[src/rtl/tone_period_detector.sv]
// Square-wave tone period detector: measures the half-period between input transitions,
// converts it back to the generator's switch-period value and locks after repeated agreement.
module tone_period_detector #(
    parameter int MATCH_COUNT    = 3,
    parameter int TOLERANCE      = 2,
    parameter int TIMEOUT_CYCLES = 16_777_218
) (
    input  logic        clk,
    input  logic        rst,
    input  logic        square_wave_in,
    output logic [23:0] measured_period,
    output logic        period_valid,
    output logic        period_update
);

    typedef enum logic [1:0] {
        IDLE     = 2'd0,
        ARMED    = 2'd1,
        TRACKING = 2'd2,
        LOCKED   = 2'd3
    } state_t;

    localparam logic [24:0] CNT_MAX = 25'(TIMEOUT_CYCLES - 1);
    localparam logic [24:0] TOL     = 25'(TOLERANCE);
    localparam logic [3:0]  LOCK_AT = 4'(MATCH_COUNT);

    function automatic logic [24:0] sat_inc(input logic [24:0] c);
        return (c == CNT_MAX) ? c : c + 25'd1;
    endfunction

    function automatic logic [24:0] abs_diff(input logic [23:0] a, input logic [23:0] b);
        return (a >= b) ? {1'b0, a - b} : {1'b0, b - a};
    endfunction

    logic        r_s1, r_s2, r_s3;
    logic [24:0] r_cnt;
    state_t      r_state;
    logic [3:0]  r_match_cnt;
    logic [23:0] r_ref;
    logic [23:0] r_measured_period;
    logic        r_period_valid;
    logic        r_period_update;

    logic        w_edge;
    logic        w_glitch;
    logic [23:0] w_cand;
    logic [23:0] w_ref;
    logic        w_match;
    logic        w_timeout;
    logic [3:0]  w_match_inc;
    state_t      w_state_nx;
    logic [3:0]  w_match_cnt_nx;
    logic [23:0] w_ref_nx;
    logic [23:0] w_meas_nx;
    logic        w_update_nx;

    assign w_edge      = r_s2 ^ r_s3;
    // Interval H = cnt+1; the generator's half-period is P+2, so P = cnt-1.
    assign w_cand      = r_cnt[23:0] - 24'd1;
    assign w_glitch    = (r_cnt < 25'd2);
    assign w_ref       = (r_state == LOCKED) ? r_measured_period : r_ref;
    assign w_match     = (abs_diff(w_cand, w_ref) <= TOL);
    assign w_timeout   = !w_edge && (r_cnt == CNT_MAX) && (r_state != IDLE);
    assign w_match_inc = r_match_cnt + 4'd1;

    always_comb begin
        w_state_nx     = r_state;
        w_match_cnt_nx = r_match_cnt;
        w_ref_nx       = r_ref;
        w_meas_nx      = r_measured_period;
        w_update_nx    = 1'b0;
        if (w_edge) begin
            case (r_state)
                IDLE: begin
                    w_state_nx = ARMED;
                end
                ARMED: begin
                    if (!w_glitch) begin
                        w_state_nx     = TRACKING;
                        w_ref_nx       = w_cand;
                        w_match_cnt_nx = 4'd1;
                    end
                end
                TRACKING: begin
                    if (w_glitch) begin
                        w_state_nx     = ARMED;
                        w_match_cnt_nx = 4'd0;
                    end else if (w_match) begin
                        w_ref_nx       = w_cand;
                        w_match_cnt_nx = w_match_inc;
                        if (w_match_inc == LOCK_AT) begin
                            w_state_nx  = LOCKED;
                            w_meas_nx   = w_cand;
                            w_update_nx = 1'b1;
                        end
                    end else begin
                        w_ref_nx       = w_cand;
                        w_match_cnt_nx = 4'd1;
                    end
                end
                LOCKED: begin
                    if (w_glitch) begin
                        w_state_nx     = ARMED;
                        w_match_cnt_nx = 4'd0;
                    end else if (w_match) begin
                        w_ref_nx    = w_cand;
                        w_meas_nx   = w_cand;
                        w_update_nx = 1'b1;
                    end else begin
                        w_state_nx     = TRACKING;
                        w_ref_nx       = w_cand;
                        w_match_cnt_nx = 4'd1;
                    end
                end
                default: w_state_nx = IDLE;
            endcase
        end else if (w_timeout) begin
            w_state_nx     = IDLE;
            w_meas_nx      = 24'd0;
            w_match_cnt_nx = 4'd0;
        end
    end

    always_ff @(posedge clk) begin
        if (rst) begin
            r_s1              <= 1'b0;
            r_s2              <= 1'b0;
            r_s3              <= 1'b0;
            r_cnt             <= '0;
            r_state           <= IDLE;
            r_match_cnt       <= '0;
            r_ref             <= '0;
            r_measured_period <= '0;
            r_period_valid    <= 1'b0;
            r_period_update   <= 1'b0;
        end else begin
            r_s1              <= square_wave_in;
            r_s2              <= r_s1;
            r_s3              <= r_s2;
            r_cnt             <= w_edge ? 25'd0 : sat_inc(r_cnt);
            r_state           <= w_state_nx;
            r_match_cnt       <= w_match_cnt_nx;
            r_ref             <= w_ref_nx;
            r_measured_period <= w_meas_nx;
            r_period_valid    <= (w_state_nx == LOCKED);
            r_period_update   <= w_update_nx;
        end
    end

    assign measured_period = r_measured_period;
    assign period_valid    = r_period_valid;
    assign period_update   = r_period_update;

endmodule

[config.mk]
export PLATFORM = asap7
export DESIGN_NAME = tone_period_detector
export DESIGN_NICKNAME = d
export VERILOG_FILES = /design/src/rtl/tone_period_detector.sv
export SDC_FILE = /design/constraint.sdc
export NUM_CORES = 1
export LEC_CHECK = 0
export BUFFER_PORTS_ARGS = -buffer_cell BUFx4_ASAP7_75t_R
export CAP_MARGIN = 5
export CORE_UTILIZATION = 60
export CORNER = BC
export CTS_CLUSTER_SIZE = 12
export DETAILED_ROUTE_END_ITERATION = 10
export GPL_TIMING_DRIVEN = 0
export PLACE_DENSITY = 0.77
export SYNTH_ARGS = -nofsm -noshare
export SYNTH_HDL_FRONTEND = slang
export SYNTH_SLANG_ARGS = --single-unit
[constraint.sdc]
# times in ps, capacitances in fF
create_clock -name clk -period 520 [get_ports clk]
set_clock_uncertainty 10 [all_clocks]
set_input_delay 52 -clock clk [delete_from_list [all_inputs] [get_ports clk]]
set_output_delay 52 -clock clk [all_outputs]
set_load 2 [all_outputs]
==> results, run 1 <==
- The flow ran to the end, and the final reports show no timing, DRC or antenna violations.
- The final layout contains routed wiring with a total length of 2680 µm.
- Ranked by instance count, the synthesized netlist is headed by 84 x DFFHQNx1, 81 x NAND2x1, 76 x INVx1.
- The detailed router placed 9176 vias in this run.
- The post-route DRC violation count is 0.
- In this run the worst hold path is classified as primary input to flop.
- For the pin with the worst max-slew slack, the measured transition is between 50 and 60 ps.
- Across the run, the number of max-cap violations was 0.
- The worst setup path is captured at a flop.
- The post-synth net total is 949.
- The sequential share of power is around a third.
- The worst hold path begins at rst.
- The clock root buffer is BUFx4.
- Yosys instantiated no cell more often than DFFHQNx1.
- The maximum vdd ir drop is about 2 mV.
- For this run, the number of Yosys warnings is 1.
- The via count normalized by instance count is ~8.0.
- After routing the design area is 129 µm².
- The fraction of layout instances using a drive strength above 1 is a little under half.
- The clock transition at the registers of the reported paths is approximately 19 ps.
- The area growth from synthesis to layout is 11.5%.
- The post-detailed-placement cell area is 122 µm².
- The number of standard cells in the final layout excluding fillers is about 1.1k.
- The number of placed instances, taps included, is between 1k and 1.5k.
- The flip-flop and latch count after synthesis is 84.
- The worst setup path is of the flop to flop kind.
- The I/O pin total is 29.
- At the end of routability-driven placement, the weighted congestion stood at 0.607.
- STA puts the critical path data required time at 546 ps.
- The top achievable clock speed is about 2000 MHz.
- The share of the synthesized area in the top cell type is 21.1%.
- Global routing used roughly 13% of the available tracks.
- The power per cell area is 5890 nW/µm².
- The number of global-route vias before repair is slightly below 8k.
- The cell count after synthesis is between 900 and 1k.
- The switching power total is around 260 µW.
- The largest net degree at the start of global routing is 13.
- For hold timing, the worst endpoint is r_s3$_SDFF_PP0_.
- The number of inserted diodes is 0.
- The switching power share of the total is between 30 and 40%.
- The maximum number of buffers from clock root to sink is 2.
- The largest area contributor in the synthesized netlist is DFFHQNx1.
- The number of slew-limit violations in the final report is 0.
- In this run the critical register-to-register path is captured at measured_period[10]$_SDFFE_PP0P_.
- Measured against its own limit, the worst slew margin works out to approximately 83%.
- The global route total overflow is 0.
- The core area is around 190 µm².
- Dividing the synthesized area by the synthesized cell count gives around 0.12 µm².
- The combined area of all synthesized cells is 116 µm².
- The floorplan die area is 253 µm².
- CTS built an H-tree with a depth of 3.
- The height of the die is roughly 16 µm.
- Counting the buffers created by CTS gives 9.
- The number of failing hold endpoints at the final stage is 0.
- The fraction of power consumed by combinational cells is ~47%.
- The first global-routing pass estimated slightly above 4000 µm of wire.
- The total design power is 762 µW.
- The tree built by TritonCTS fans out to 84 sinks.
- Per report_power, the clock group accounts for approximately a fifth of the total.
- The iteration-0 DRC count of the detailed router is 261.
- Ranked by total cell area, the synthesized netlist is headed by DFFHQNx1 21%, XNOR2x2 8.0%, NAND2x1 6.1%.
- The cell row count is 51.
- The leakage power figure is around 96 nW.
- The internal power contribution is approximately 500 µW.
- The shortest period the worst path allows is ~510 ps.
- The internal reg-to-reg setup slack is around 6.8 ps.
- The total half-perimeter wirelength after legalization and detailed placement is 2060 µm.
- The net count reported at finish is roughly 1.0k.
- After clock tree synthesis, the flow added hold-fix buffers numbering 0.
- In this run the critical register-to-register path is launched from r_cnt[4]$_SDFFE_PP0N_.
- Counting flops with an async set or reset pin after synthesis yields a share of 0%.
- The final number of setup-violating endpoints is 0.
- The clock latency on the worst-skew pair is between 40 and 50 ps.
- TritonCTS built the clock tree.
- The number of different library cells used by synthesis comes to between 40 and 50.
- The critical path startpoint category is a flop.
- For this run, the detailed router's first-pass iteration total came to 4.
- The most used flip-flop cell after synthesis is DFFHQNx1.
- The worst hold path cell count is 2.
- The final critical-path share of the clock period is between 90% and 100%.
- For this configuration, the core starts out at a cell density of 60.7%.
- The share of synthesized area occupied by flip-flops and latches is a little over a fifth.
- In this run the remaining antenna-violating nets after routing total 0.
- The count of buffers inserted at the top-level ports is 27.
- The number of cells on the worst reg-to-reg path is 18.
- The signal arrival time at the worst endpoint is ~540 ps.
- The die is ~16 µm wide.
- The per-cell routed wire length is between 2 and 2.5 µm.
- The highest fanout seen on the critical path is 8.
==> power groups by stage <==
| stage | logic [mW] | clock network [mW] | registers (mW) |
|---|---|---|---|
| finish | 0.355 | 0.145 | 0.262 |
| global route | 0.365 | 0.153 | 0.262 |
| CTS | 0.325 | 0.146 | 0.262 |
| detailed placement | 0.315 | 0 | 0.271 |
| global placement | 0.313 | 0 | 0.271 |
| floorplan | 0.276 | 0 | 0.270 |
==> layout by cell type, fill, tap and decap left out, types with 6 or more instances in the layout <==
master / count
AND5x1: 14
OA211x2: 40
INVx1: 76
BUFx3: 51
BUFx2: 36
AO221x1: 7
OR4x1: 10
AND2x2: 59
MAJx2: 24
NOR2x1: 20
AO21x1: 67
AOI211x1: 8
OA21x2: 52
OR2x2: 24
AND3x1: 53
AO31x2: 6
DFFHQNx1: 79
AOI21x1: 23
XOR2x2: 23
AND4x1: 17
XNOR2x2: 58
BUFx6f: 16
OR3x1: 30
NAND2x1: 80
AND4x2: 11
OAI21x1: 18
OAI22x1: 24
OR5x1: 6
BUFx4: 36
==> layout make-up <==
cell class | instances | area (µm²)
tap | 102 | 2.97
sequential | 84 | 24.6
clock inverter | 1 | 0.102
timing repair buffer | 81 | 7.83
fill | 1045 | 61.8
clock buffer | 13 | 1.37
inverter | 76 | 3.32
multi-input combinational | 730 | 83.4
buffer | 55 | 5.73
==> cell families (layout without fill, tap and decap cells) <==
kind of cell	count (synthesis)	after routing	synth area share, %
and+or+nand+nor	351	351	29.0
AOI/OAI and AO/OA	273	273	28.3
buffers and inverters	132	226	7.52
DFF	84	84	21.1
xor gates and xnor gates	82	82	11.3
adders and majority gates	24	24	2.71
==> worst max path at each step <==
| stage | slack (ps) | startpoint | endpoint |
|---|---|---|---|
| 2_1_floorplan | 28 | r_cnt[2]$_SDFFE_PP0N_ | measured_period[22]$_SDFFE_PP0P_ |
| 3_3_place_gp | -23 | r_cnt[11]$_SDFFE_PP0N_ | measured_period[5]$_SDFFE_PP0P_ |
| 3_5_place_dp | -23 | r_cnt[11]$_SDFFE_PP0N_ | measured_period[12]$_SDFFE_PP0P_ |
| 4_1_cts | 0.8 | r_cnt[3]$_SDFFE_PP0N_ | measured_period[10]$_SDFFE_PP0P_ |
| 5_1_grt | -1 | r_cnt[2]$_SDFFE_PP0N_ | measured_period[10]$_SDFFE_PP0P_ |
| 6_report | 7 | r_cnt[4]$_SDFFE_PP0N_ | measured_period[10]$_SDFFE_PP0P_ |
==> layer usage <==
layer	global-route usage, %	wire length (µm)
M2	31.3	1060
M3	25.2	1310
M7	0	0
M6	0	0
M5	2.57	44
M4	2.47	266
==> flip-flops by register name, summed over array words and instances (netlist names), 2 cells and up <==
register	count
r_match_cnt	4
r_ref	24
r_cnt	25
measured_period	24
r_state	2
==> metrics by stage <==
| stage | worst slack (ps) | utilization (%) | hold slack (ps) | TNS, ps |
|---|---|---|---|---|
| final | 6.81 | 67.7 | 5.51 | 0 |
| after detailed placement | -22.9 | 63.7 | 23.0 | -461 |
| after global placement | -22.8 | 63.7 | 23.1 | -460 |
| after floorplan | 27.6 | - | 22.7 | 0 |
| after global routing | -1.36 | 67.7 | 3.04 | -4.33 |
| after CTS | 0.806 | 65.4 | 4.03 | 0 |
==> timing repair <==
item / in CTS / in global routing
resized for setup: 6 / 22
pin swaps: 9 / 26
cloned: 0 / 1
endpoints found under the setup margin: 29 / 29
setup buffers: 15 / 38
==> critical path, cell delays in order (launching register included) <==
cell      delay [ps]
DFFHQNx1          40
BUFx6f            17
AND5x1            34
BUFx6f            15
AND4x1            25
XNOR2x2           33
XOR2x2            32
AND4x2            30
AND2x4            15
AOI221x1          26
BUFx3             23
OA211x2           21
AO21x1            17
XOR2x2            27
AND5x2            34
AND5x2            30
OAI21x1           22
BUFx12            29
OAI22x1           10
Power figures use the tool's default switching activity.
==> inputs of run 2 (changes only) <==
- CORE_UTILIZATION: 60 -> 50
- PLACE_DENSITY: 0.77 -> 0.66
==> run 2 against run 1 <==
Combinational power down 1%. Critical path depth down 1. Die area up 17%. Sequential share of layout area up 0.077 points. Utilization down 12 points. Non-clock buffer count down 12. Final area down 0.46%. Clock-buffer cell count unchanged. Routed wire length up 3.7%. Critical endpoint is now measured_period[17]$_SDFFE_PP0P_. Largest cell class unchanged. Largest power group unchanged. Highest routed layer unchanged.
==> results, run 2 (synthesis gave the netlist of run 1 again) <==
- The flow ran to the end, and the final reports show no timing, DRC or antenna violations.
- The shortest period the worst path allows is 512 ps (-1.28 ps).
- The area of combinational cells with multiple inputs was 83.3 µm² (-0.23%).
- The setup slack at placement is -34.4 ps (-11.5 ps).
- The core area is 229 µm² (+20%).
- The required time at the worst-slack endpoint is 547 ps (+2 ps).
- The highest fanout seen on the critical path is 10 (+2).
- The floorplan die area is 297 µm² (+17%).
- On the critical path, the stage with the largest delay is an instance of DFFHQNx2.
- The sequential standard cell area came to 24.6 µm² (about the same).
- The most numerous cell type found on the critical path is AND5x2.
- The M2 routed wirelength after detailed routing is 1190 µm (+13%).
- The final number of setup-violating endpoints was 0 (unchanged).
- The critical path in this run is classified as flop to flop.
- The per-cell routed wire length is 2.43 µm (+3.7%).
- The CTS sink count is 84 (unchanged).
- The net count reported at finish is 1028 (-1.2%).
- The flip-flop count of the largest register after layout is 25 (unchanged).
- The final routed wirelength across all metal layers is 2780 µm (+3.7%).
- The actual transition at the worst max-transition pin came to 57.9 ps (+3.68 ps).
- The total CTS buffers came to 9 (unchanged).
- The number of cells after detailed placement was 1085 (+0.93%).
- The final-layout setup total negative slack came to 0 ps (unchanged).
- The global-route wire length before repair is 4100 µm (+1.3%).
- The area growth from synthesis to layout is 11.0%.
- The total iterations of the first detailed-routing run was 4 (unchanged).
- The top achievable clock speed is 1950 MHz (+0.25%).
- The worst hold path begins at rst.
- The I/O pin total came to 29 (unchanged).
- The routed wire length on M3 came to 1320 µm (+0.53%).
- The number of global-route vias before repair is 7664 (-2.6%).
- The maximum number of buffers from clock root to sink came to 2 (unchanged).
- The delay of the slowest cell on the worst path is 56 ps (+16 ps).
- The cell row count is 56 (+9.8%).
- The total routing usage reported by global routing is 10.8% (-1.9 points).
- The power per cell area was 6250 nW/µm² (+6.1%).
- The count of buffers inserted at the top-level ports is 27 (unchanged).
- The signal arrival time at the worst endpoint is 539 ps (about the same).
- The fill cell instance count of the final layout is 1282 (+23%).
- The largest net degree at the start of global routing is 15 (+2).
- The most common cell after layout, fill and taps aside is NAND2x1.
- The number of failing hold endpoints at the final stage was 0 (unchanged).
- The clock root buffer is BUFx4.
- The fraction of layout instances using a drive strength above 1 is 46.1% (-0.90 points).
- The total half-perimeter wirelength after legalization and detailed placement was 2140 µm (+3.5%).
- The category of cells accounting for the largest share of critical-path delay is simple AND/OR/NAND/NOR gates.
- The via count was 9158 (-0.20%).
- The worst hold slack after final layout came to 4.11 ps (-1.40 ps).
- The clock transition at the registers of the reported paths came to 20 ps (about the same).
- The post-route DRC violation count was 0 (unchanged).
- The number of inserted diodes is 0 (unchanged).
- The final design utilization was 56.1% (-12 points).
- The starting density of the core is 50.6% (-10 points).
- The TritonCTS clock tree is done.
- The worst path setup slack after routing is 8.09 ps (+1.28 ps).
- The hold-fix buffer count after cts is 0 (unchanged).
- The endpoint type of the worst setup path is a flop.
- Leaving out fill and tap cells, the most frequent cells in the layout are 81 x NAND2x1, 80 x DFFHQNx1, 76 x INVx1.
- The number of standard cells in the final layout excluding fillers is 1142 (unchanged).
- The worst setup path is launched from a flop.
- The register with the most flip-flops in the final layout is r_cnt.
- The global placer's final weighted congestion was 0.579 (-4.6%).
- The startpoint of the lowest-slack register-to-register path is r_cnt[11]$_SDFFE_PP0N_.
- Traced cell by cell, the critical path runs through AND5x2 -> AND5x2 -> BUFx6f -> BUFx4f -> XNOR2x2 -> OA211x2 -> AO21x1 -> MAJx2 -> MAJx2 -> AO21x1 -> XNOR2x2 -> OR5x1 -> AOI22x1 -> AND5x2 -> OAI21x1 -> BUFx12 -> OAI22x1.
- The leakage power figure is 95.1 nW (-1.4%).
- The iteration-0 DRC count of the detailed router is 215 (-18%).
- The amount of wire on M4 after detailed routing is 222 µm (-17%).
- The maximum vdd ir drop is 2.02 mV (+1.2%).
- The number of buffer and inverter stages on the critical path was 3 (-1).
- The die boundary width was 17.2 µm (+8.3%).
- The height of the die was 17.2 µm (+8.3%).
- In this run the worst setup path begins at r_cnt[11]$_SDFFE_PP0N_.
- The max capacitance violation total is 0 (unchanged).
- The worst slew margin relative to its limit was 81.9% (-1.2 points).
- The via count normalized by instance count is 8.02 (-0.20%).
- The maximum level of the CTS H-tree is 3 (unchanged).
- The global route total overflow is 0 (unchanged).
- The number of slew-limit violations in the final report is 0 (unchanged).
- The clock latency on the worst-skew pair is 51 ps (+2 ps).
- The number of nets with antenna violations after routing is 0 (unchanged).
- The class of the worst hold path is primary input to flop.
- The final critical-path share of the clock period came to 98.4% (-0.25 points).
==> run 2: worst register-to-register path, stage delays in order (launching register included) <==
cell      delay [ps]
DFFHQNx2          56
AND5x2            39
AND5x2            37
BUFx6f            21
BUFx4f            22
XNOR2x2           35
OA211x2           26
AO21x1            20
MAJx2             22
MAJx2             19
AO21x1            21
XNOR2x2           20
OR5x1             31
AOI22x1           20
AND5x2            34
OAI21x1           23
BUFx12            30
OAI22x1           13
==> run 2: per-stage QoR <==
step | power [mW] | cell area [µm²]
floorplan | 0.546 | 116
global placement | 0.588 | 122
detailed placement | 0.588 | 122
CTS | 0.785 | 126
global route | 0.824 | 129
finish | 0.805 | 129
==> run 2: cell type report <==
cell class                      count  area share, %
Buffer                             55           4.27
Clock buffer                       13           1.47
Clock inverter                      3          0.215
Inverter                           76           2.58
Multi-Input combinational cell    730           64.7
Sequential cell                    84           19.1
Tap cell                          112           2.54
Timing Repair Buffer               69           5.19
==> run 2: metal layers <==
layer | up-vias | track usage, % | part of all wire [%]
M1 | 3548 | - | -
M2 | 5069 | 28.4 | 43
M3 | 493 | 20.6 | 47
M5 | 0 | 2.16 | 1.6
M4 | 48 | 1.10 | 8.0
M6 | 0 | 0 | 0
M7 | - | 0 | 0
==> run 2: path summary, 6_finish.rpt <==
| path | endpoint | slack, ps | depth (start not counted) |
|---|---|---|---|
| worst max-delay path | measured_period[17]$_SDFFE_PP0P_ | 8 | 17 |
| worst min-delay path | r_s2$_SDFF_PP0_ | 4 | 2 |
| worst max register to register | measured_period[17]$_SDFFE_PP0P_ | 8 | 17 |
| worst min register to register | r_s2$_SDFF_PP0_ | 24 | 1 |
==> run 2: report_power, final <==
part,leakage [nW],internal [mW],switching (mW)
combinational,79.2,0.179,0.171
sequential,14.0,0.253,0.00857
clock,1.85,0.0993,0.0942
==> run 2: timing repair <==
action,CTS,global route
resized for setup,5,16
setup endpoints to repair,31,29
setup buffers,16,24
gates cloned,0,2
pin swaps,8,17
